$ cat config.mk
export PLATFORM = asap7
export DESIGN_NAME = pe_mac_accum
export DESIGN_NICKNAME = d
export VERILOG_FILES = /design/src/rtl/pe_mac_accum.sv
export SDC_FILE = /design/constraint.sdc
export NUM_CORES = 1
export LEC_CHECK = 0
export ABC_AREA = 0
export BUFFER_PORTS_ARGS = -buffer_cell BUFx2_ASAP7_75t_R
export CAP_MARGIN = 20
export CORE_MARGIN = 1
export CORE_UTILIZATION = 58
export CORNER = TC
export CTS_CLUSTER_SIZE = 14
export DETAILED_ROUTE_END_ITERATION = 16
export PLACE_DENSITY = 0.76
export SLEW_MARGIN = 40
export SYNTH_ARGS = -nofsm -noshare
export SYNTH_HDL_FRONTEND = slang
export SYNTH_SLANG_ARGS = --single-unit
$ cat constraint.sdc
# times in ps, capacitances in fF
create_clock -name clk -period 1960 [get_ports clk]
set_clock_uncertainty 5 [all_clocks]
set_input_delay 98 -clock clk [delete_from_list [all_inputs] [get_ports clk]]
set_output_delay 98 -clock clk [all_outputs]
set_load 1 [all_outputs]
$ cat src/rtl/pe_mac_accum.sv
// Multiply-accumulate stage of the PE: joins ifmap/filter operand pairs, sums KSIZE
// products, optionally adds an incoming partial sum, and holds the result until taken.
module pe_mac_accum #(
    parameter int DWIDTH   = 8,
    parameter int PWIDTH   = 16,
    parameter int KSIZE    = 3,
    parameter int USE_PSIN = 1
) (
    input  logic              clk,
    input  logic              rst_n,
    input  logic              ifm_valid,
    output logic              ifm_ready,
    input  logic [DWIDTH-1:0] ifm_data,
    input  logic              flt_valid,
    output logic              flt_ready,
    input  logic [DWIDTH-1:0] flt_data,
    input  logic              psin_valid,
    output logic              psin_ready,
    input  logic [PWIDTH-1:0] psin_data,
    output logic              out_valid,
    input  logic              out_ready,
    output logic [PWIDTH-1:0] out_data,
    output logic [1:0]        state_dbg
);

    // Handshakes: a transfer happens on a rising edge where valid && ready; the producer
    // keeps valid and data stable until then, and ready never waits on the transfer itself.

    localparam int CW = (KSIZE > 1) ? $clog2(KSIZE) : 1;
    localparam logic [CW-1:0] CNT_LAST = CW'(KSIZE - 1);

    typedef enum logic [1:0] {
        ACC = 2'd0,
        ADD = 2'd1,
        OUT = 2'd2
    } state_t;

    state_t                   state;
    logic signed [PWIDTH-1:0] acc;
    logic [CW-1:0]            cnt;
    logic signed [2*DWIDTH-1:0] prod;
    logic signed [PWIDTH-1:0] prod_ext;
    logic signed [PWIDTH-1:0] acc_sum;
    logic                     pair_fire;
    logic                     psin_fire;

    assign prod = $signed(ifm_data) * $signed(flt_data);

    // Fit the full-width product to the accumulator: sign-extend or truncate.
    generate
        if (PWIDTH > 2*DWIDTH) begin : g_ext
            assign prod_ext = {{(PWIDTH-2*DWIDTH){prod[2*DWIDTH-1]}}, prod};
        end else if (PWIDTH == 2*DWIDTH) begin : g_same
            assign prod_ext = prod;
        end else begin : g_trunc
            assign prod_ext = prod[PWIDTH-1:0];
        end
    endgenerate

    assign acc_sum = acc + prod_ext;

    // Each operand side is ready only when its partner is valid, so a lone operand is never taken.
    assign ifm_ready = rst_n && (state == ACC) && flt_valid;
    assign flt_ready = rst_n && (state == ACC) && ifm_valid;

    generate
        if (USE_PSIN != 0) begin : g_psin
            assign psin_ready = rst_n && (state == ADD);
        end else begin : g_nopsin
            assign psin_ready = 1'b0;
        end
    endgenerate

    assign pair_fire = (state == ACC) && ifm_valid && flt_valid;
    assign psin_fire = psin_ready && psin_valid;
    assign state_dbg = state;

    always_ff @(posedge clk or negedge rst_n) begin
        if (!rst_n) begin
            state     <= ACC;
            acc       <= '0;
            cnt       <= '0;
            out_valid <= 1'b0;
            out_data  <= '0;
        end else begin
            case (state)
                ACC: begin
                    if (pair_fire) begin
                        acc <= acc_sum;
                        if (cnt == CNT_LAST) begin
                            cnt <= '0;
                            if (USE_PSIN != 0) begin
                                state <= ADD;
                            end else begin
                                out_data  <= acc_sum;
                                out_valid <= 1'b1;
                                state     <= OUT;
                            end
                        end else begin
                            cnt <= cnt + 1'b1;
                        end
                    end
                end
                ADD: begin
                    if (psin_fire) begin
                        out_data  <= acc + $signed(psin_data);
                        out_valid <= 1'b1;
                        state     <= OUT;
                    end
                end
                OUT: begin
                    if (out_ready) begin
                        out_valid <= 1'b0;
                        acc       <= '0;
                        state     <= ACC;
                    end
                end
                default: begin
                    state <= ACC;
                end
            endcase
        end
    end

endmodule

==> results of run 1 <==
synthesized netlist by cell type, drive strengths merged (2+ instances only):
cell	n
OA222	2
OA211	5
OA22	2
NAND3	2
XOR2	21
AO22	7
OAI21	8
AO221	4
AND2	50
OAI22	7
OR3	4
BUF	26
MAJ	22
OA21	13
AND3	15
XNOR2	60
OR2	15
INV	115
AO21	22
AO31	2
NAND2	51
NOR2	8
AO32	5
DFFASRHQN	37
FA	64
placed cells by master, fill, tap and decap left out, types with 7 or more instances in the layout:
| cell type | n |
|---|---|
| AND2x2_ASAP7_75t_R | 50 |
| AND3x1_ASAP7_75t_R | 15 |
| AO21x1_ASAP7_75t_R | 22 |
| AO22x1_ASAP7_75t_R | 7 |
| BUFx2_ASAP7_75t_R | 60 |
| DFFASRHQNx1_ASAP7_75t_R | 37 |
| FAx1_ASAP7_75t_R | 64 |
| INVx1_ASAP7_75t_R | 115 |
| MAJx2_ASAP7_75t_R | 22 |
| NAND2x1_ASAP7_75t_R | 51 |
| NOR2x1_ASAP7_75t_R | 8 |
| OA21x2_ASAP7_75t_R | 13 |
| OAI21x1_ASAP7_75t_R | 8 |
| OAI22x1_ASAP7_75t_R | 7 |
| OR2x2_ASAP7_75t_R | 15 |
| TIEHIx1_ASAP7_75t_R | 37 |
| XNOR2x2_ASAP7_75t_R | 56 |
| XOR2x2_ASAP7_75t_R | 21 |
through the flow:
step / total power [mW] / instance area, sq um
6_report: 0.409 / 80.2
5_1_grt: 0.427 / 80.2
4_1_cts: 0.411 / 80.2
3_5_place_dp: 0.395 / 79.3
3_3_place_gp: 0.390 / 79.3
2_1_floorplan: 0.368 / 74.7
cells by family (layout without fill, tap and decap cells):
group / Yosys count / count (layout) / synth area share [%]
AO/OA/AOI/OAI: 82 / 82 / 13.5
XOR/XNOR: 81 / 81 / 17.8
adder cells (fa/ha/maj): 86 / 86 / 21.8
buffers and inverters: 141 / 182 / 9.79
flip-flops: 37 / 37 / 19.2
other: 1 / 37 / 0.0598
AND/OR/NAND/NOR: 147 / 147 / 17.8
sequential cells by signal (all words and copies together) (netlist names):
signal and cells:
acc 16, cnt 2, out_data 16, out_valid 1, state_dbg 2
layout make-up:
| type | instances | area, sq um |
|---|---|---|
| multi-input combinational | 396 | 51.9 |
| tie | 37 | 1.62 |
| timing repair buffer | 59 | 4.30 |
| tap | 82 | 2.39 |
| sequential | 37 | 14.0 |
| inverter | 115 | 5.03 |
| fill | 684 | 43.5 |
| clock buffer | 8 | 0.991 |
metal layers:
layer	GRT usage (%)	wire, um
M2	21.0	460
M3	18.3	609
M4	1.87	95
M5	1.79	21
M6	0	0
M7	0	0
power by group:
part | leakage [nW] | internal (mW) | switching [mW]
logic | 43.3 | 0.192 | 0.152
registers | 6.34 | 0.0377 | 0.0112
clock network | 1.28 | 0.00936 | 0.00713
path summary, 6_finish.rpt:
kind | start | end
min in group asynchronous | rst_n | out_data[15]$_DFFE_PN0P_
min | out_ready | state_dbg[1]$_DFFE_PN0P_
max | ifm_data[7] | acc[14]$_DFFE_PN0P_
max reg2reg | acc[6]$_DFFE_PN0P_ | acc[14]$_DFFE_PN0P_
max in group asynchronous | rst_n | acc[12]$_DFFE_PN0P_
min reg2reg | out_valid$_DFFE_PN0P_ | out_valid$_DFFE_PN0P_
worst max-delay path, cell delays in order:
cell	delay, ps
BUFx2_ASAP7_75t_R	36
AND2x2_ASAP7_75t_R	38
XNOR2x2_ASAP7_75t_R	39
XNOR2x2_ASAP7_75t_R	30
FAx1_ASAP7_75t_R	39
INVx1_ASAP7_75t_R	19
FAx1_ASAP7_75t_R	39
INVx1_ASAP7_75t_R	19
FAx1_ASAP7_75t_R	73
FAx1_ASAP7_75t_R	86
FAx1_ASAP7_75t_R	58
OA21x2_ASAP7_75t_R	39
OA21x2_ASAP7_75t_R	23
OA22x2_ASAP7_75t_R	32
OA21x2_ASAP7_75t_R	27
OA21x2_ASAP7_75t_R	23
OA22x2_ASAP7_75t_R	29
MAJx2_ASAP7_75t_R	31
OA211x2_ASAP7_75t_R	32
AO221x1_ASAP7_75t_R	31
==> implementation parameters, run 1 <==
Parameter                              Value

Yosys
  Mean area per synthesized cell    roughly 0.13 sq um
  Synth Warn #    1
  Synthesized instance count    between 500 and 600
  Synth area leaders    DFFASRHQNx1_ASAP7_75t_R 19%, FAx1_ASAP7_75t_R 18%, XNOR2x2_ASAP7_75t_R 12%
  Async S/R FF share, synth    between 90% and 100%
  Synth Flop Type    DFFASRHQNx1_ASAP7_75t_R
  Post-Synthesis Cell Area    73.1 sq um
  Post-synthesis sequential element count    37
  Sequential cell area fraction in the yosys report    a little under a fifth
  Unique masters post-synth    36
  Post-synthesis cell type with the largest combined area    DFFASRHQNx1_ASAP7_75t_R
  Top cell type's share of synthesized area    a little under a fifth

STA
  Worst hold slack    about 45 ps
  Number of hold violations in the final report    0
  Final Max Tran Viols    0
  Post-layout worst setup margin    1156 ps
  Setup TNS after final layout    0 ps
  Shortest clock period the worst path allows after layout    between 800 and 900 ps
  Final Setup Violations    0
  Highest attainable clock frequency    between 1000 and 1500 MHz
  Tcrit/Tclk final    41.0%
  Worst slew margin relative to its limit    47.2%
  Setup repair after global routing missed its margin    false
  Measured slew at the worst slew-check pin    about 170 ps

Power and ir drop
  Highest ir drop seen on vdd    approximately 0.0023 V
  Power per cell area    roughly 5100 mW/mm^2
  Leak pwr    51.0 nW

Finish
  Ant diodes    0
  Final cell utilization of the core    approximately 65%
  Final non-filler cell total    between 700 and 800
  Layout cell share with drive strength beyond 1    between 30% and 40%
  Layout Area Growth over Synthesis    9.75%
  Post-layout net count    753

Clocking
  Post-CTS repair timing setup buffer count    0
  Clock sinks    37
  Maximum number of buffers from clock root to sink    2
  Number of instances resized during post-cts repair    0
  Level count of the clock H-tree    2
  Clk pin slew, worst setup/hold paths    23 ps
  Clock tree from TritonCTS    built
  Clk Tree Root Cell    BUFx4_ASAP7_75t_R
  Insertion delay of the later-clocked pin in the worst-skew pair    56 ps
  Number of buffers inserted for hold repair after clock tree synthesis    0
  Inserted Clock Buffers    5

Hold path
  Class of the tightest hold or removal check    primary input to register
  Number of instances on the worst hold path    2

Worst setup path
  Data required, critical path    2004 ps
  Worst-case register-to-register setup slack    ~1200 ps
  Endpoint arrival time on the critical path    around 850 ps
  Category of the most critical setup path    primary input to register
  Critical path launch point type    primary input
  Top fanout value on the critical path    15
  Worst reg-to-reg path cell count    17
  Critical path endpoint category    register

Die
  Chip Height    between 10 and 15 um
  DIE AREA    175 sq um
  Core Footprint    124 sq um
  Width of the chip    13.2 um
  Number of placed I/O pins    60
  Site Rows    41
  Starting density of the core    59.1%

Run
  Count of max-cap constraint violations    0

Placement
  Count of port buffers added during placement    59
  Placement Setup Slack    1100 ps
  Half-perimeter wire length of the detailed placement result    ~1.1 mm
  Routability cong.    about 0.53
  Number of instances in the placed design    a little over 700

Route
  Final antenna-violating net count    0
  DR vias    ~4,700
  Detailed-route wire length per cell    approximately 1.6 um
  Starting DRT DRC Count    104
  Vias per Instance    6.41
  Number of DRC violations after detailed routing    0
  Number of detailed-routing iterations run before antenna repair    4
  Wire length after detailed routing    between 1 and 1.5 mm

Global routing
  Overflow left after global routing    0
  Global-route wire length before repair    about 2.1 mm
  Largest net degree at the start of global routing    41
  Number of global-route vias before repair    4,651
  Overall routing resource usage    8.76%

Outcome
  Outcome    complete, no violations
Note: power is estimated with default switching activity, not from simulation.
==> run 2: changes to the inputs <==
==> constraint.sdc (replaced) <==
# times in ps, capacitances in fF
create_clock -name clk -period 743 [get_ports clk]
set_clock_uncertainty 5 [all_clocks]
set_input_delay 37.15 -clock clk [delete_from_list [all_inputs] [get_ports clk]]
set_output_delay 37.15 -clock clk [all_outputs]
set_load 1 [all_outputs]
==> implementation parameters, run 2 (synthesis results as in run 1) <==
Parameter                              Value

Worst setup path
  Worst path max stage delay    74 ps (-12 ps)
  Top fanout value on the critical path    4 (-11)
  Critical Path, Cell by Cell    FAx1 > FAx1 > INVx1 > FAx1 > INVx1 > FAx1 > BUFx3 > XNOR2x2 > AOI211x1 > FAx1 > OA21x2 > OA21x2 > OA22x2 > OA21x2 > OA21x2 > OA22x2 > MAJx2 > OA211x2 > AO221x1
  Worst reg-to-reg path cell count    19 (+2)
  Largest delay share family, worst path    adder cells
  Critical path endpoint category    register
  Buf+Inv Stages, Crit Path    3 (unchanged)
  Standard cell with the maximum stage delay on the critical path    DFFASRHQNx1_ASAP7_75t_R
  Library cell appearing most often on the critical path    FAx1_ASAP7_75t_R
  Data required, critical path    787 ps (-1217 ps)
  Category of the most critical setup path    register to register
  Reg-to-reg critical path startpoint    acc[6]$_DFFE_PN0P_
  Critical path launch point type    register
  Endpoint arrival time on the critical path    781 ps (-66 ps)
  Worst-case register-to-register setup slack    6 ps (-1186 ps)
  Capture instance of the worst register-to-register path    acc[14]$_DFFE_PN0P_

Global routing
  M4 usage    1.91% (+0.045 points)
  M3 GRT Util    20.3% (+2.0 points)
  Number of global-route vias before repair    4,927 (+5.9%)
  Largest net degree at the start of global routing    41 (unchanged)
  Overall routing resource usage    9.13% (+0.37 points)
  Global-route wire length before repair    2.16 mm (+3.0%)
  Overflow left after global routing    0 (unchanged)
  M2 track utilization from global routing    20.4% (-0.51 points)
  Busiest metal layer after global routing    M2

Finish
  Leading registers by flop count    acc x16, out_data x16
  FF+latch area    14.0 sq um (unchanged)
  Final non-filler cell total    759 (+3.4%)
  Top library cells by usage in the layout, fill and taps aside    115 x INVx1_ASAP7_75t_R, 64 x FAx1_ASAP7_75t_R, 61 x BUFx2_ASAP7_75t_R, 56 x XNOR2x2_ASAP7_75t_R, 51 x NAND2x1_ASAP7_75t_R
  Layout Area Growth over Synthesis    12.5%
  Final cell utilization of the core    66.5% (+1.6 points)
  Ant diodes    0 (unchanged)
  Post-layout net count    779 (+3.5%)
  Fillcell total    683 (-0.15%)
  Layout cell share with drive strength beyond 1    41.7% (+2.2 points)
  Most common cell after layout, fill and taps aside    INVx1_ASAP7_75t_R
  Area of all placed cells without fillers    82.3 sq um (+2.5%)
  Multi-input combinational cell area    51.9 sq um (unchanged)

Placement
  Placement Setup Slack    -16.6 ps (-1116 ps)
  Number of instances in the placed design    748 (+3.0%)
  Placement Cell Area    81.2 sq um (+2.4%)
  Half-perimeter wire length of the detailed placement result    1.10 mm (+3.9%)
  Routability cong.    0.543 (+3.4%)
  Count of port buffers added during placement    59 (unchanged)

Hold path
  Number of instances on the worst hold path    3 (+1)
  Launch instance of the worst min-delay path    out_ready
  Worst Hold End    state_dbg[1]$_DFFE_PN0P_
  Class of the tightest hold or removal check    primary input to register

Die
  Core Footprint    124 sq um (unchanged)
  Site Rows    41 (unchanged)
  DIE AREA    175 sq um (unchanged)
  Starting density of the core    59.1% (unchanged)
  Chip Height    13.2 um (unchanged)
  Width of the chip    13.2 um (unchanged)
  Number of placed I/O pins    60 (unchanged)

STA
  Setup repair after global routing missed its margin    true
  Highest attainable clock frequency    1360 MHz
  Worst hold slack    1.82 ps (-43.2 ps)
  Final Setup Violations    0 (unchanged)
  Post-layout worst setup margin    5.53 ps (-1151 ps)
  Measured slew at the worst slew-check pin    166 ps (-2.80 ps)
  Shortest clock period the worst path allows after layout    737 ps
  Final Max Tran Viols    0 (unchanged)
  Worst slew margin relative to its limit    48.1% (+0.87 points)
  Number of hold violations in the final report    0 (unchanged)
  Tcrit/Tclk final    99.3%
  Setup TNS after final layout    0 ps (unchanged)

Route
  Final antenna-violating net count    0 (unchanged)
  Wire length after detailed routing    1.22 mm (+2.9%)
  Vias per Instance    6.38 (-0.43%)
  Starting DRT DRC Count    74 (-29%)
  Number of detailed-routing iterations run before antenna repair    4 (unchanged)
  DR vias    4,841 (+3.0%)
  Number of DRC violations after detailed routing    0 (unchanged)
  Detailed-route wire length per cell    1.61 um (-0.52%)

Clocking
  Clock sinks    37 (unchanged)
  Clk Tree Root Cell    BUFx4_ASAP7_75t_R
  Level count of the clock H-tree    2 (unchanged)
  Inserted Clock Buffers    5 (unchanged)
  Maximum number of buffers from clock root to sink    2 (unchanged)
  Insertion delay of the later-clocked pin in the worst-skew pair    55 ps (about the same)
  Clk pin slew, worst setup/hold paths    21 ps (about the same)
  Clock tree from TritonCTS    built

Power and ir drop
  Power per cell area    13,300 mW/mm^2 (+160%)
  Leak pwr    53.5 nW (+5.0%)
  Total power after layout    1.10 mW (+170%)
  Highest ir drop seen on vdd    0.00547 V (+130%)

Outcome
  Outcome    complete, no violations

Run
  Count of max-cap constraint violations    0 (unchanged)
[run 2: worst max path at each step]
stage / startpoint / end / slack (ps) / cells after the start
5_1_grt: acc[6]$_DFFE_PN0P_ / acc[14]$_DFFE_PN0P_ / -20 / 19
2_1_floorplan: flt_data[2] / acc[14]$_DFFE_PN0P_ / 4 / 19
6_report: acc[6]$_DFFE_PN0P_ / acc[14]$_DFFE_PN0P_ / 6 / 19
3_3_place_gp: ifm_data[5] / acc[14]$_DFFE_PN0P_ / 4 / 19
4_1_cts: acc[6]$_DFFE_PN0P_ / acc[14]$_DFFE_PN0P_ / 6 / 18
3_5_place_dp: ifm_data[5] / acc[14]$_DFFE_PN0P_ / -17 / 19
[run 2: area by class of cell]
cell class,instances,share of cell area (%)
Sequential cell,37,17.0
Inverter,115,6.11
Tie cell,37,1.97
Multi-Input combinational cell,396,63.1
Timing Repair Buffer,85,7.97
Tap cell,82,2.91
Clock buffer,7,0.921
[run 2: tightest hold or removal path, cell delays in order]
cell and delay (ps):
BUFx2_ASAP7_75t_R 13, BUFx2_ASAP7_75t_R 18, OAI21x1_ASAP7_75t_R 9
[run 2: routing by layer]
metal | share of wire, % | vias to the layer above | wire length, um
M1 | - | 1801 | -
M2 | 36 | 2770 | 441
M3 | 54 | 250 | 653
M4 | 8.3 | 20 | 101
M5 | 1.9 | 0 | 23
M6 | 0 | 0 | 0
M7 | 0 | - | 0
[run 2: report_power, final]
part	leakage, nW	total (mW)	switching (mW)	internal [mW]
combinational	46.2	0.936	0.410	0.526
clock	0.904	0.0356	0.0177	0.0180
sequential	6.34	0.127	0.0269	0.0996
total	53.5	1.10	0.455	0.643
[run 2: what timing repair did]
item                                    4_1_cts  5_1_grt
endpoints found under the setup margin        0        1
hold buffers                                  1        0
hold endpoints to repair                      1        0
resized for setup                             0        0
setup buffers                                 0        3
==> run 3: changes to the inputs <==
--- a/config.mk
+++ b/config.mk
@@ -6,14 +6,14 @@
 export NUM_CORES = 1
 export LEC_CHECK = 0
 export ABC_AREA = 0
-export BUFFER_PORTS_ARGS = -buffer_cell BUFx2_ASAP7_75t_R
+export BUFFER_PORTS_ARGS = -buffer_cell BUFx4_ASAP7_75t_R
 export CAP_MARGIN = 20
 export CORE_MARGIN = 1
-export CORE_UTILIZATION = 58
+export CORE_UTILIZATION = 45
 export CORNER = TC
 export CTS_CLUSTER_SIZE = 14
 export DETAILED_ROUTE_END_ITERATION = 16
-export PLACE_DENSITY = 0.76
+export PLACE_DENSITY = 0.64
 export SLEW_MARGIN = 40
 export SYNTH_ARGS = -nofsm -noshare
 export SYNTH_HDL_FRONTEND = slang
==> constraint.sdc (replaced) <==
# times in ps, capacitances in fF
create_clock -name clk -period 615 [get_ports clk]
set_clock_uncertainty 5 [all_clocks]
set_input_delay 30.75 -clock clk [delete_from_list [all_inputs] [get_ports clk]]
set_output_delay 30.75 -clock clk [all_outputs]
set_load 1 [all_outputs]
==> implementation parameters, run 3 (synthesis results as in run 1) <==
Parameter                              Value

Outcome
  Outcome    finished, violations left
  Violated checks    setup timing

Finish
  Ant diodes    0 (unchanged)
  Area of all placed cells without fillers    91.6 sq um (+11%)
  Layout cell share with drive strength beyond 1    48.1% (+6.5 points)
  Leading registers by flop count    acc x16, out_data x16
  Layout Area Growth over Synthesis    25.3%
  Post-layout net count    855 (+9.8%)
  Most common cell after layout, fill and taps aside    INVx1_ASAP7_75t_R
  Fillcell total    864 (+27%)
  Top library cells by usage in the layout, fill and taps aside    115 x INVx1_ASAP7_75t_R, 94 x BUFx3_ASAP7_75t_R, 64 x FAx1_ASAP7_75t_R, 64 x BUFx4_ASAP7_75t_R, 56 x XNOR2x2_ASAP7_75t_R

Global routing
  Overflow left after global routing    0 (unchanged)
  Largest net degree at the start of global routing    36 (-12%)
  Global-route wire length before repair    2.29 mm (+6.1%)
  Overall routing resource usage    8.11% (-1.0 points)
  Number of global-route vias before repair    5,022 (+1.9%)

Clocking
  Clock sinks    37 (unchanged)
  Clk Tree Root Cell    BUFx4_ASAP7_75t_R
  Maximum number of buffers from clock root to sink    2 (unchanged)
  Clock tree from TritonCTS    built
  Level count of the clock H-tree    2 (unchanged)
  Clk pin slew, worst setup/hold paths    25 ps (+3 ps)
  Insertion delay of the later-clocked pin in the worst-skew pair    58 ps (+2 ps)
  Number of instances resized during post-cts repair    0 (unchanged)
  Inserted Clock Buffers    5 (unchanged)

Placement
  Routability cong.    0.552 (+1.6%)
  Half-perimeter wire length of the detailed placement result    1.21 mm (+10%)
  Placement Cell Area    89.8 sq um (+11%)
  Count of port buffers added during placement    59 (unchanged)

Route
  Final antenna-violating net count    0 (unchanged)
  Vias per Instance    5.96 (-6.6%)
  DR vias    5,040 (+4.1%)
  Number of DRC violations after detailed routing    0 (unchanged)
  Detailed-route wire length per cell    1.59 um (-1.2%)
  Number of detailed-routing iterations run before antenna repair    3 (-1)
  Starting DRT DRC Count    110 (+49%)
  Wire length after detailed routing    1.34 mm (+10%)

STA
  Tcrit/Tclk final    116% (+17 points)
  Setup repair after global routing missed its margin    true
  Highest attainable clock frequency    1400 MHz (+3.3%)
  Final Max Tran Viols    0 (unchanged)
  Post-layout worst setup margin    -98.8 ps (-104 ps)
  Number of hold violations in the final report    0 (unchanged)
  Measured slew at the worst slew-check pin    133 ps (-32.9 ps)
  Worst slew margin relative to its limit    58.4% (+10 points)
  Shortest clock period the worst path allows after layout    714 ps (-23.7 ps)
  Final Setup Violations    3 (+3)

Die
  Core Footprint    158 sq um (+27%)
  DIE AREA    217 sq um (+24%)
  Starting density of the core    46.4% (-13 points)
  Width of the chip    14.7 um (+11%)
  Number of placed I/O pins    60 (unchanged)
  Site Rows    46 (+12%)
  Chip Height    14.7 um (+11%)

Power and ir drop
  Total power after layout    1.58 mW (+44%)
  Leak pwr    66.4 nW (+24%)
  Highest ir drop seen on vdd    0.00478 V (-13%)
  Power per cell area    17,300 mW/mm^2 (+29%)

Hold path
  Class of the tightest hold or removal check    primary input to asynchronous set/reset pin

Worst setup path
  Reg-to-reg critical path startpoint    acc[6]$_DFFE_PN0P_
  Largest delay share family, worst path    adder cells
  Library cell appearing most often on the critical path    FAx1_ASAP7_75t_R
  Top fanout value on the critical path    4 (unchanged)
  Critical path launch point type    register
  Critical Path, Cell by Cell    FAx1 > FAx1 > INVx1 > FAx1 > INVx1 > FAx1 > BUFx3 > XNOR2x2 > AOI211x1 > FAx1 > BUFx3 > MAJx2 > OA22x2 > OA21x2 > OA21x2 > OA22x2 > MAJx2 > OA211x2 > AO221x1
  Category of the most critical setup path    register to register
  Endpoint arrival time on the critical path    759 ps (-22 ps)
  Worst reg-to-reg path cell count    19 (unchanged)
  Critical path endpoint category    register
  Worst-case register-to-register setup slack    -99 ps (-104 ps)
  Standard cell with the maximum stage delay on the critical path    DFFASRHQNx1_ASAP7_75t_R
  Worst path max stage delay    75 ps (about the same)
  Buf+Inv Stages, Crit Path    4 (+1)
  Capture instance of the worst register-to-register path    acc[14]$_DFFE_PN0P_
  Data required, critical path    661 ps (-126 ps)

Run
  Count of max-cap constraint violations    0 (unchanged)
==> run 3: cell type report <==
class	count	area, sq um	share of cell area [%]
repair buffers	161	15.0	16.4
flip-flops and latches	37	14.0	15.3
inverters	115	5.03	5.49
tie cells	37	1.62	1.77
multi-input cells	396	52.4	57.2
clock inverters	2	0.160	0.175
clock buffers	6	0.685	0.748
well taps	92	2.68	2.93
==> run 3: where the power goes <==
part           switching [mW]  internal (mW)
Combinational           0.548          0.840
Sequential             0.0275          0.120
Clock                  0.0248         0.0215
==> run 3: repair_timing <==
item                                   CTS  global route
hold buffers                             5             0
setup endpoints to repair                4             5
setup buffers                            5             2
pin swaps                                5             8
endpoints found under the hold margin   38             0
==> run 3: through the flow <==
stage | util [%] | hold WS (ps) | instances | TNS (ps) | setup WS, ps
6_report | 58.1 | 9.48 | 846 | -194 | -98.8
5_1_grt | 58.1 | 10.4 | 846 | -292 | -126
4_1_cts | 58.0 | 10.1 | 844 | -220 | -108
3_5_place_dp | 57.0 | 45.6 | 826 | -436 | -135
3_3_place_gp | 57.0 | 45.7 | 826 | -392 | -129
2_1_floorplan | - | 4.59 | 611 | -177 | -102
==> run 3: worst max path at each step <==
| stage | startpoint | end | depth (start not counted) |
|---|---|---|---|
| floorplan | acc[6]$_DFFE_PN0P_ | acc[14]$_DFFE_PN0P_ | 18 |
| detailed placement | ifm_data[5] | acc[14]$_DFFE_PN0P_ | 19 |
| CTS | acc[6]$_DFFE_PN0P_ | acc[14]$_DFFE_PN0P_ | 19 |
| global placement | ifm_data[5] | acc[14]$_DFFE_PN0P_ | 19 |
| finish | acc[6]$_DFFE_PN0P_ | acc[14]$_DFFE_PN0P_ | 19 |
| global route | acc[6]$_DFFE_PN0P_ | acc[14]$_DFFE_PN0P_ | 19 |
==> run 3: worst register-to-register path, delay by kind of cell, from the launching register on <==
kind                     cells  stage delay [ps]
adder cells (fa/ha/maj)      7              302
AO/OA/AOI/OAI                7              193
buffers and inverters        4               94
flip-flops                   1               75
XOR/XNOR                     1               37
==> run 3: per-layer routing <==
layer / part of all wire, % / wire, um / track usage [%]
M2: 38 / 514 / 18.7
M3: 53 / 713 / 17.4
M4: 6.8 / 92 / 1.70
M5: 1.7 / 23 / 1.47
M6: 0 / 0 / 0
M7: 0 / 0 / 0
